## src/rtl/mcs4_bus_master.sv

```systemverilog
`timescale 1ns/1ps
`default_nettype none
// ============================================================================
// Module   : mcs4_bus_master
// Brief    : MCS-4 bus sequencer issuing ROM fetches and (with MCS4_IOWR_EN
//            defined) SRC/WRR two-cycle port writes over the 4-bit bus.
// Revision : 1.0 - initial release
// ============================================================================
module mcs4_bus_master #(
  parameter logic [1:0] SAMPLE_TICK = 2'd3
) (
  input  logic        sysclk,
  input  logic        poc_n,
  output logic        clk1_pad,
  output logic        clk2_pad,
  output logic        sync_pad,
  output logic        poc_pad,
  output logic        cmrom_pad,
  input  logic [3:0]  data_in,
  output logic [3:0]  data_out,
  output logic        data_dir,
  input  logic        cmd_valid,
  output logic        cmd_ready,
  input  logic        cmd_op,
  input  logic [11:0] cmd_addr,
  input  logic [3:0]  cmd_wdata,
  output logic        rsp_valid,
  output logic [7:0]  rsp_data
);

  localparam logic [2:0] c_SUB_A1 = 3'd0;
  localparam logic [2:0] c_SUB_A2 = 3'd1;
  localparam logic [2:0] c_SUB_A3 = 3'd2;
  localparam logic [2:0] c_SUB_M1 = 3'd3;
  localparam logic [2:0] c_SUB_M2 = 3'd4;
  localparam logic [2:0] c_SUB_X1 = 3'd5;
  localparam logic [2:0] c_SUB_X2 = 3'd6;
  localparam logic [2:0] c_SUB_X3 = 3'd7;

  localparam logic [1:0] c_ST_NOP   = 2'd0;
  localparam logic [1:0] c_ST_FETCH = 2'd1;
`ifdef MCS4_IOWR_EN
  localparam logic [1:0] c_ST_SRC   = 2'd2;
  localparam logic [1:0] c_ST_WRR   = 2'd3;
`endif

  logic        r_run;
  logic        r_poc;
  logic [4:0]  r_phase;
  logic [1:0]  r_state;
  logic [1:0]  w_next_state;
  logic [11:0] r_addr;
  logic [3:0]  r_rsp_hi;
  logic [7:0]  r_rsp_data;
  logic [2:0]  w_sub;
  logic [1:0]  w_tick;
  logic        w_cycle_end;
  logic        w_pending;
  logic        w_ready;
  logic        w_accept;

  assign w_sub       = r_phase[4:2];
  assign w_tick      = r_phase[1:0];
  assign w_cycle_end = r_run & (w_sub == c_SUB_X3) & (w_tick == 2'd3);

`ifdef MCS4_IOWR_EN
  logic [3:0] r_wdata;
  assign w_pending = (r_state == c_ST_SRC);
`else
  logic w_unused_cmd;
  assign w_unused_cmd = ^{cmd_op, cmd_wdata};
  assign w_pending    = 1'b0;
`endif

  assign w_ready   = w_cycle_end & ~r_poc & ~w_pending;
  assign w_accept  = w_ready & cmd_valid;
  assign cmd_ready = w_ready;
  assign poc_pad   = r_poc;
  assign rsp_data  = r_rsp_data;

  // r_run holds the phase at A1 tick 0 for one edge after release so that
  // tick is actually presented on the pads.
  always_ff @(posedge sysclk or negedge poc_n) begin
    if (!poc_n) begin
      r_run   <= 1'b0;
      r_poc   <= 1'b1;
      r_phase <= 5'd0;
    end else begin
      r_run <= 1'b1;
      if (r_run) begin
        r_phase <= r_phase + 5'd1;
      end
      if (w_cycle_end) begin
        r_poc <= 1'b0;
      end
    end
  end

  always_ff @(posedge sysclk or negedge poc_n) begin
    if (!poc_n) begin
      r_state <= c_ST_NOP;
    end else begin
      r_state <= w_next_state;
    end
  end

  always_ff @(posedge sysclk or negedge poc_n) begin
    if (!poc_n) begin
      r_addr <= 12'd0;
`ifdef MCS4_IOWR_EN
      r_wdata <= 4'd0;
`endif
    end else if (w_accept) begin
      r_addr <= cmd_addr;
`ifdef MCS4_IOWR_EN
      r_wdata <= cmd_wdata;
`endif
    end
  end

  // High nibble is staged so rsp_data only changes once the byte is whole.
  always_ff @(posedge sysclk or negedge poc_n) begin
    if (!poc_n) begin
      r_rsp_hi   <= 4'd0;
      r_rsp_data <= 8'd0;
    end else if ((r_state == c_ST_FETCH) && (w_tick == SAMPLE_TICK)) begin
      if (w_sub == c_SUB_M1) begin
        r_rsp_hi <= data_in;
      end
      if (w_sub == c_SUB_M2) begin
        r_rsp_data <= {r_rsp_hi, data_in};
      end
    end
  end

  always_comb begin
    w_next_state = r_state;
    if (w_cycle_end) begin
`ifdef MCS4_IOWR_EN
      if (r_state == c_ST_SRC) begin
        w_next_state = c_ST_WRR;
      end else if (w_accept) begin
        w_next_state = cmd_op ? c_ST_SRC : c_ST_FETCH;
      end else begin
        w_next_state = c_ST_NOP;
      end
`else
      w_next_state = w_accept ? c_ST_FETCH : c_ST_NOP;
`endif
    end
  end

  always_comb begin
    clk1_pad  = r_run & (w_tick == 2'd0);
    clk2_pad  = r_run & (w_tick == 2'd2);
    sync_pad  = r_run & (w_sub == c_SUB_X3);
    cmrom_pad = 1'b0;
    data_dir  = 1'b0;
    data_out  = 4'd0;
    rsp_valid = 1'b0;
    if ((r_state != c_ST_NOP) && (w_sub <= c_SUB_A3)) begin
      data_dir = 1'b1;
      case (w_sub)
        c_SUB_A1: data_out = r_addr[3:0];
        c_SUB_A2: data_out = r_addr[7:4];
        default:  data_out = r_addr[11:8];
      endcase
    end
    case (r_state)
      c_ST_FETCH: begin
        cmrom_pad = (w_sub == c_SUB_A3);
        rsp_valid = (w_sub == c_SUB_X1) && (w_tick == 2'd0);
      end
`ifdef MCS4_IOWR_EN
      c_ST_SRC: begin
        if (w_sub == c_SUB_X2) begin
          data_dir  = 1'b1;
          data_out  = r_addr[11:8];
          cmrom_pad = 1'b1;
        end
      end
      c_ST_WRR: begin
        if (w_sub == c_SUB_M2) begin
          data_dir  = 1'b1;
          data_out  = 4'b0010;
          cmrom_pad = 1'b1;
        end else if (w_sub == c_SUB_X2) begin
          data_dir = 1'b1;
          data_out = r_wdata;
        end
      end
`endif
      default: begin
      end
    endcase
  end

endmodule
`default_nettype wire

```

## config.mk

```make
export PLATFORM = asap7
export DESIGN_NAME = mcs4_bus_master
export DESIGN_NICKNAME = d
export VERILOG_FILES = /design/src/rtl/mcs4_bus_master.sv
export SDC_FILE = /design/constraint.sdc
export NUM_CORES = 1
export LEC_CHECK = 0
export ABC_CLOCK_PERIOD_IN_PS = 202
export BUFFER_PORTS_ARGS = -buffer_cell BUFx2_ASAP7_75t_R
export CELL_PAD_IN_SITES_DETAIL_PLACEMENT = 1
export CELL_PAD_IN_SITES_GLOBAL_PLACEMENT = 1
export CORE_ASPECT_RATIO = 0.8
export CORE_UTILIZATION = 38
export CORNER = BC
export DETAILED_ROUTE_END_ITERATION = 8
export PLACE_DENSITY_LB_ADDON = 0.15
export SYNTH_ARGS = -nofsm -noshare
export SYNTH_HDL_FRONTEND = slang
export SYNTH_SLANG_ARGS = --single-unit
```

## constraint.sdc

```tcl
# times in ps, capacitances in fF
create_clock -name sysclk -period 202 [get_ports sysclk]
set_input_delay 30.3 -clock sysclk [delete_from_list [all_inputs] [get_ports sysclk]]
set_output_delay 30.3 -clock sysclk [all_outputs]
set_load 10 [all_outputs]
```

==> flow_summary.toml, run 1 <==
[floorplan]
io_pins = 44
num_rows = 26
start_util_pct = 39.2
die-area_sq_um = 101
chipHeight_um = 9.20
die_w_um = 11.0
core_region_area_sq_um = 62.9

[routing]
viasPerCell = 6.02
m2Wirelength_um = 215
routed-via-count = 1883
route.m3.wl_um = 256
drt-pass1-iter-count = 2
maxUsedRoutingLayer = "M5"
drtIter0Drc = 51
ant_nets = 0
wirelength_um = 528
route.detailed.drc = 0
wl_per_cell_um = 1.69
wl_m4_um = 34

[synth]
synth_cells = 173
yosysSeqAreaShare_pct = 49.2
synth_area_per_cell_sq_um = 0.143
synth_largest_area_cell = "DFFASRHQNx1"
syn_area_sq_um = 24.7
ys_seq_elements = 32
netlist.area_leader.share_pct = 49.2
async_reset_ff_share_pct = 100
yosys_warnings = 1
ys_types = 25
synth_area_leaders = "DFFASRHQNx1, OA21x2, OR4x1, INVx1, AND5x1"
synth_common_cells = "DFFASRHQNx1, INVx1, OA21x2, OR4x1, AND5x1"
synthFlopType = "DFFASRHQNx1"

[final_layout]
syn_to_final_growth_pct = 35.4
multi_input_area_sq_um = 10.1
diodes = 0
nNetsFinal = 284
regArea_sq_um = 12.1
fill_cells = 466
drive_gt1_share_pct = 41.4
final_core_util_pct = 53.0

[timing]
clock_skew_ps = 2.54
tightest_slew_ps = 121
slew-limit-headroom_pct = 62.1
worst_slack_ps = -10.5
drv_slew = 0
setup_violations = 5
fmax_mhz = 4710
min_period_ps = 212
grt_setup_unrepaired = "yes"
finalCritPeriodShare_pct = 105
hold_viol_final = 0
fin_tns_setup_ps = -38.8

[critical_path]
cp-end-kind = "output port"
critical_path_arrival_ps = 182
worstSetupPathType = "flop to output port"
crit_fanout = 5
crit_path_start_kind = "flop"
required_ps = 172

[run_status]
outcome = "finished, violations left"
violations = "setup timing"

[clock_tree]
path_clk_slew_ps = 23
cts_tree = "built"
numCtsBuffers = 5
clk-insertion-delay-late_ps = 37
clk_path_buf_depth = 2
cts-root-buf = "BUFx2"
hold_buffers = 0
htree_levels = 2
clock_sinks = 32

[power]
leakage_nw = 17.4
ir_drop_mv = 7.77
power.total_mw = 1.30
powerDensity_nw_per_um2 = 38900

[place]
gp_congestion = 0.521
place_hpwl_um = 383
numPortBuffers = 38

[global_routing]
grt_pass1_vias = 1826
grt-ovfl-total = 0
grt_usage_pct = 6.65
grt_pass1_wl_um = 861
grt_start_max_net_pins = 33

[job]
cap_viol_max_count = 0

[worst_hold_path]
hold_class = "input pin to asynchronous set/reset pin"
[critical path, cell delays in order, from the launching register on]
cell and delay (ps):
DFFASRHQNx1 48, BUFx6f 18, OR4x1 31, NOR2x1 12, AND2x2 17, BUFx6f 16
[logic make-up after synthesis]
kind of cell	after synthesis	synth area share [%]
and+or+nand+nor	55	22.7
buffers and inverters	46	11.0
AOI/OAI and AO/OA	36	15.0
DFF	32	49.2
xor gates and xnor gates	3	1.95
other	1	0.177
[layout make-up]
class	instances	area share [%]
flip-flops and latches	32	36.3
well taps	52	4.54
multi-input cells	94	30.4
repair buffers	62	17.0
inverters	32	4.33
tie cells	33	4.33
clock buffers	8	3.01
[layer usage]
metal,track usage (%),up-vias
M2,14.9,1035
M7,0,-
M3,12.6,95
M6,0,0
M4,2.29,27
M1,-,726
M5,2.79,0
[flip-flops by register name (all words and copies together), names as in the netlist]
| signal | count |
|---|---|
| r_addr | 12 |
| rsp_data | 8 |
| r_phase | 5 |
| r_rsp_hi | 4 |
| poc_pad | 1 |
| r_run | 1 |
| r_state | 1 |
[per-stage QoR]
stage	worst slack [ps]	std cells	area, sq um	hold slack, ps
2_1_floorplan	0.0496	205	26.1	4.51
3_3_place_gp	12.8	293	30.1	39.4
3_5_place_dp	11.1	293	30.1	39.9
4_1_cts	-11.5	309	32.7	8.92
5_1_grt	-17.3	313	33.4	7.31
6_report	-10.5	313	33.4	0.847
[report_power, final]
part	switching [mW]	internal, mW	leakage (nW)	total, mW
clock network	0.0849	0.122	0.826	0.207
logic	0.400	0.313	13.2	0.712
registers	0.0525	0.326	3.44	0.379
total	0.537	0.761	17.4	1.30
[placed cells by master, fill, tap and decap left out, drive strengths merged]
cell type / netlist / routed
OR5: 1 / 1
AOI21: 4 / 4
TIEHI: 1 / 33
DFFASRHQN: 32 / 32
OR2: 4 / 4
OR3: 2 / 2
AND5: 10 / 10
BUF: 14 / 70
AND4: 1 / 1
XOR2: 1 / 1
AO21: 9 / 9
OR4: 17 / 17
OAI21: 1 / 1
INV: 32 / 32
NOR3: 1 / 1
AND2: 3 / 3
OA21: 17 / 17
XNOR2: 2 / 2
NOR2: 8 / 8
NAND2: 6 / 6
OA211: 5 / 5
AND3: 2 / 2
[repair_timing]
item                                    4_1_cts  5_1_grt
pin swaps                                     9        8
resized for setup                            28        7
setup buffers                                 8        4
endpoints found under the setup margin        8       11
[path summary, 6_finish.rpt]
path | from | end | slack (ps) | depth (start not counted)
max in group asynchronous | poc_n | poc_pad$_DFFE_PN1P_ | 140 | 1
max | r_phase[3]$_DFFE_PN0P_ | cmd_ready | -10 | 5
min reg2reg | rsp_data[4]$_DFFE_PN0P_ | rsp_data[4]$_DFFE_PN0P_ | 40 | 1
min | poc_n | rsp_data[6]$_DFFE_PN0P_ | 0.8 | 1
max reg2reg | r_phase[3]$_DFFE_PN0P_ | r_addr[5]$_DFFE_PN0P_ | 6 | 5
min in group sysclk | data_in[2] | rsp_data[2]$_DFFE_PN0P_ | 18 | 3
Note: power is estimated with default switching activity, not from simulation.
==> run 2, diff against run 1 <==
ABC_CLOCK_PERIOD_IN_PS = 170   (was 202)
clock period = 170 ps   (was 202 ps; I/O delays follow)
==> run 2 against run 1 <==
- the flow still finishes with violations (setup timing)
- sequential share of layout area fell by 3.1 points
- critical path depth unchanged
- design area is 9.2% higher
- via count up 3.9%
- sequential power increased by 22%
- first-iteration DRC count is 49% lower
- hold slack better by 7.3 ps
- cell count rose by 5.4%
- flip-flop and latch count is the same
- clock power rose by 18%
- routed wire length up 8.7%
- largest cell class unchanged
- largest power group unchanged
==> flow_summary.toml, run 2 (synthesized netlist as in run 1, its figures left out) <==
[run_status]
outcome = "finished, violations left"
violations = "setup timing"

[timing]
clock_skew_ps = 3.06
fin_tns_setup_ps = -377
worst_hold_slack_ps = 8.17
grt_setup_unrepaired = "yes"
hold_viol_final = 0
min_period_ps = 207
slew-limit-headroom_pct = 73.2
fmax_mhz = 4830
finalCritPeriodShare_pct = 122
drv_slew = 0
worst_slack_ps = -37.1
tightest_slew_ps = 85.9
setup_violations = 36

[routing]
drt-pass1-iter-count = 3
route.detailed.drc = 0
wl_per_cell_um = 1.74
viasPerCell = 5.93
ant_nets = 0
wirelength_um = 574
drtIter0Drc = 26
routed-via-count = 1957

[floorplan]
start_util_pct = 39.2
io_pins = 44
core_region_area_sq_um = 62.9
chipHeight_um = 9.20
die_w_um = 11.0
die-area_sq_um = 101
num_rows = 26

[final_layout]
drive_gt1_share_pct = 46.8
syn_to_final_growth_pct = 47.8
regMostFlops = "r_addr"
largest_register_ffs = 12
layout_common_cells = "BUFx2, TIEHIx1, DFFASRHQNx1"
nNetsFinal = 301
multi_input_area_sq_um = 10.6
regArea_sq_um = 12.1
design_area_sq_um = 36.5
fill_cells = 453
diodes = 0

[global_routing]
grt_pass1_vias = 1939
grt-busiest-layer = "M2"
grt_start_max_net_pins = 26
grt_usage_pct = 7.11
grt_pass1_wl_um = 904
m4_usage_pct = 2.25
grt_use_m2_pct = 16.0
grt-ovfl-total = 0
m3_usage_pct = 13.5

[power]
power_switching_uw = 682
leakage_nw = 21.3
ir_drop_mv = 9.23
seq_power_share_pct = 27.4
pwr-share-comb_pct = 58.1
internal_power_mw = 1.00
powerDensity_nw_per_um2 = 46200
swShare_pct = 40.5
clkPwrFrac_pct = 14.5

[clock_tree]
cts_tree = "built"
cts-root-buf = "BUFx2"
clock_sinks = 32
clk-insertion-delay-late_ps = 38
htree_levels = 2
clk_path_buf_depth = 2
path_clk_slew_ps = 23
numCtsBuffers = 5

[critical_path]
required_ps = 145
cp-end-kind = "output port"
crit_path_max_incr_delay_ps = 57
worstSetupPathType = "flop to output port"
critical_path_arrival_ps = 182
crit_path_start_kind = "flop"
crit_chain = "BUFx3 -> NOR2x1 -> AO21x1 -> OA211x2 -> BUFx6f"
crit_fanout = 5
cpMaxStageDelayCell = "DFFASRHQNx1"

[place]
preCtsSetupSlack_ps = -3.37
numPortBuffers = 38
place_area_sq_um = 31.3
place_hpwl_um = 387
gp_congestion = 0.535

[worst_hold_path]
hold_class = "input pin to asynchronous set/reset pin"

[job]
cap_viol_max_count = 0
run 2: power by group through the flow:
stage | clock (mW) | combinational, mW | sequential (mW)
floorplan | 0 | 0.609 | 0.459
global placement | 0 | 0.761 | 0.468
detailed placement | 0 | 0.767 | 0.470
CTS | 0.246 | 0.942 | 0.463
global route | 0.254 | 1.02 | 0.469
finish | 0.244 | 0.978 | 0.462
run 2: final timing paths:
path                       cells after the start                    start                       to  slack [ps]
max                                            5   r_phase[2]$_DFFE_PN0P_              data_out[1]         -37
min in group sysclk                            3               data_in[0]  rsp_data[0]$_DFFE_PN0P_          13
min                                            2                    poc_n  rsp_data[7]$_DFFE_PN0P_           8
max reg2reg                                    5   r_phase[2]$_DFFE_PN0P_    r_addr[7]$_DFFE_PN0P_          -8
min reg2reg                                    1  rsp_data[5]$_DFFE_PN0P_  rsp_data[5]$_DFFE_PN0P_          40
max in group asynchronous                      3                    poc_n   r_phase[4]$_DFFE_PN0P_         107
run 2: timing repair:
item | CTS | global route
hold buffers | 1 | 0
pin swaps | 21 | 14
gates cloned | 2 | 0
resized for setup | 58 | 5
setup endpoints to repair | 27 | 36
setup buffers | 16 | 3
hold endpoints to repair | 13 | 0
run 2: final cells by class:
| class | count | share of cell area, % |
|---|---|---|
| well taps | 52 | 4.16 |
| flip-flops and latches | 32 | 33.3 |
| inverters | 32 | 4.20 |
| multi-input cells | 95 | 29.1 |
| repair buffers | 78 | 22.6 |
| clock buffers | 8 | 2.76 |
| tie cells | 33 | 3.96 |
run 2: per-layer routing:
layer / up-vias / wire length (um)
M7: - / 0
M5: 0 / 26
M6: 0 / 0
M4: 29 / 50
M2: 1063 / 230
M1: 761 / -
M3: 104 / 266
run 2: stage by stage:
stage               total power [mW]  instances  utilization [%]
detailed placement              1.24        302             49.8
floorplan                       1.07        205                -
finish                          1.68        330             57.9
global placement                1.23        302             49.8
global route                    1.74        330             57.9
CTS                             1.65        328             57.0
run 2: worst max-delay path: cells and delay by family (launching register included):
family | cells | cell delay, ps
DFF | 1 | 57
AOI/OAI and AO/OA | 2 | 39
buffers and inverters | 2 | 39
and+or+nand+nor | 1 | 7
==> run 3, diff against run 2 <==
ABC_CLOCK_PERIOD_IN_PS = 180   (was 170)
clock period = 180 ps   (was 170 ps; I/O delays follow)
==> run 3 against run 2 <==
- core utilization decreased by 3.2 points
- first-iteration DRC count increased by 69%
- die area unchanged
- largest cell class unchanged
- clock skew about the same
- cell count decreased by 2.4%
- the run still ends with setup timing unresolved
- critical endpoint unchanged
- sequential power decreased by 5.0%
- via count decreased by 2.6%
- critical path depth unchanged
- critical path type unchanged
==> flow_summary.toml, run 3 (synthesized netlist as in run 1, its figures left out) <==
[timing]
setup_violations = 9
min_period_ps = 211
worst_slack_ps = -31.0
drv_slew = 0
fmax_mhz = 4740
finalCritPeriodShare_pct = 117
grt_setup_unrepaired = "yes"
tightest_slew_ps = 102
hold_viol_final = 0
slew-limit-headroom_pct = 68.2
clock_skew_ps = 3.02

[place]
numPortBuffers = 38
gp_congestion = 0.532
dp_cells = 297
place_hpwl_um = 380

[clock_tree]
clk-insertion-delay-late_ps = 37
clk_path_buf_depth = 2
clock_sinks = 32
htree_levels = 2
numCtsBuffers = 5
cts-root-buf = "BUFx2"
path_clk_slew_ps = 24
cts_tree = "built"

[routing]
wl_per_cell_um = 1.68
ant_nets = 0
route.detailed.drc = 0
viasPerCell = 5.92
routed-via-count = 1907
drt-pass1-iter-count = 3
wirelength_um = 541
drtIter0Drc = 44

[critical_path]
required_ps = 153
startpoint = "r_phase[2]$_DFFE_PN0P_"
endpoint = "data_out[1]"
crit_path_max_incr_delay_ps = 58
worstSetupPathType = "flop to output port"
worstSetupPathDepth = 5
worstReg2RegStart = "r_phase[2]$_DFFE_PN0P_"
crit_chain = "BUFx3 -> NOR2x1 -> AO21x1 -> OA211x2 -> BUFx6f"
reg2reg_slack_ps = 4
cpMaxStageDelayCell = "DFFASRHQNx1"
cp-end-kind = "output port"
reg2regPathDepth = 4
crit_fanout = 5
crit_path_start_kind = "flop"
r2r_end = "r_addr[2]$_DFFE_PN0P_"
critical_path_arrival_ps = 184
crit_family = "flip-flops"
path_buf_inv = 2

[floorplan]
die_w_um = 11.0
core_region_area_sq_um = 62.9
chipHeight_um = 9.20
io_pins = 44
die-area_sq_um = 101
num_rows = 26
start_util_pct = 39.2

[final_layout]
regMostFlops = "r_addr"
largest_register_ffs = 12
diodes = 0
fill_cells = 460
drive_gt1_share_pct = 44.1
fin_cells = 322
layout_common_cells = "BUFx2, TIEHIx1, DFFASRHQNx1"
syn_to_final_growth_pct = 39.7
nNetsFinal = 293

[global_routing]
grt_pass1_vias = 1785
grt_pass1_wl_um = 861
grt_start_max_net_pins = 22
grt_usage_pct = 6.64
grt-ovfl-total = 0

[power]
powerDensity_nw_per_um2 = 42400
power.total_mw = 1.46
ir_drop_mv = 9.62
leakage_nw = 18.3

[run_status]
violations = "setup timing"
outcome = "finished, violations left"

[worst_hold_path]
hold_class = "input pin to asynchronous set/reset pin"

[job]
cap_viol_max_count = 0
## run 3: cell count changes in the layout (fill, tap and decap cells not counted), moves of 2 or more
cell	previous run	this run
BUFx12	2	0
BUFx12f	3	0
BUFx6f	22	16
INVx1	27	29
## run 3: area by class of cell
cell class	count	area [sq um]	share of cell area (%)
Timing Repair Buffer	70	6.65	19.3
Tap cell	52	1.52	4.40
Inverter	32	1.46	4.23
Tie cell	33	1.44	4.19
Multi-Input combinational cell	95	10.5	30.4
Clock buffer	7	0.714	2.07
Clock inverter	1	0.0729	0.212
Sequential cell	32	12.1	35.2
## run 3: where the power goes
group          leakage [nW]  internal, mW  switching (mW)  total [mW]
registers              3.44         0.366          0.0725       0.439
logic                  14.3         0.384           0.453       0.837
clock network         0.571        0.0901          0.0942       0.184
## run 3: how the worst min path moves through the flow
stage	cells after the start	to	start	slack [ps]
final	2	rsp_data[6]$_DFFE_PN0P_	poc_n	6
after global routing	2	rsp_data[6]$_DFFE_PN0P_	poc_n	6
after CTS	2	rsp_data[6]$_DFFE_PN0P_	poc_n	7
after detailed placement	1	rsp_data[6]$_DFFE_PN0P_	poc_n	39
after global placement	1	rsp_data[6]$_DFFE_PN0P_	poc_n	39
after floorplan	0	poc_pad$_DFFE_PN1P_	poc_n	1
## run 3: per-layer routing
layer  track usage, %  wire length, um
M4               2.33               33
M5               2.22               20
M3               11.9              241
M7                  0                0
M6                  0                0
M2               16.2              246
## run 3: what timing repair did
item                       CTS  global route
cloned                       1             0
resized for setup           42             7
setup buffers               12             4
setup endpoints to repair   24            31
hold buffers                 1             0
hold endpoints to repair    13             0
pin swaps                   10            10
## run 3: through the flow
stage | setup slack [ps] | TNS [ps] | instance area (sq um) | util (%) | hold slack [ps]
global route | -35.4 | -272 | 34.4 | 54.7 | 5.71
CTS | -30.6 | -212 | 33.9 | 53.9 | 7.39
global placement | -3.28 | -36.9 | 30.6 | 48.6 | 38.9
floorplan | -4.27 | -17.1 | 26.1 | - | 1.21
finish | -31.0 | -218 | 34.4 | 54.7 | 6.42
detailed placement | -4.63 | -49.7 | 30.6 | 48.6 | 38.8
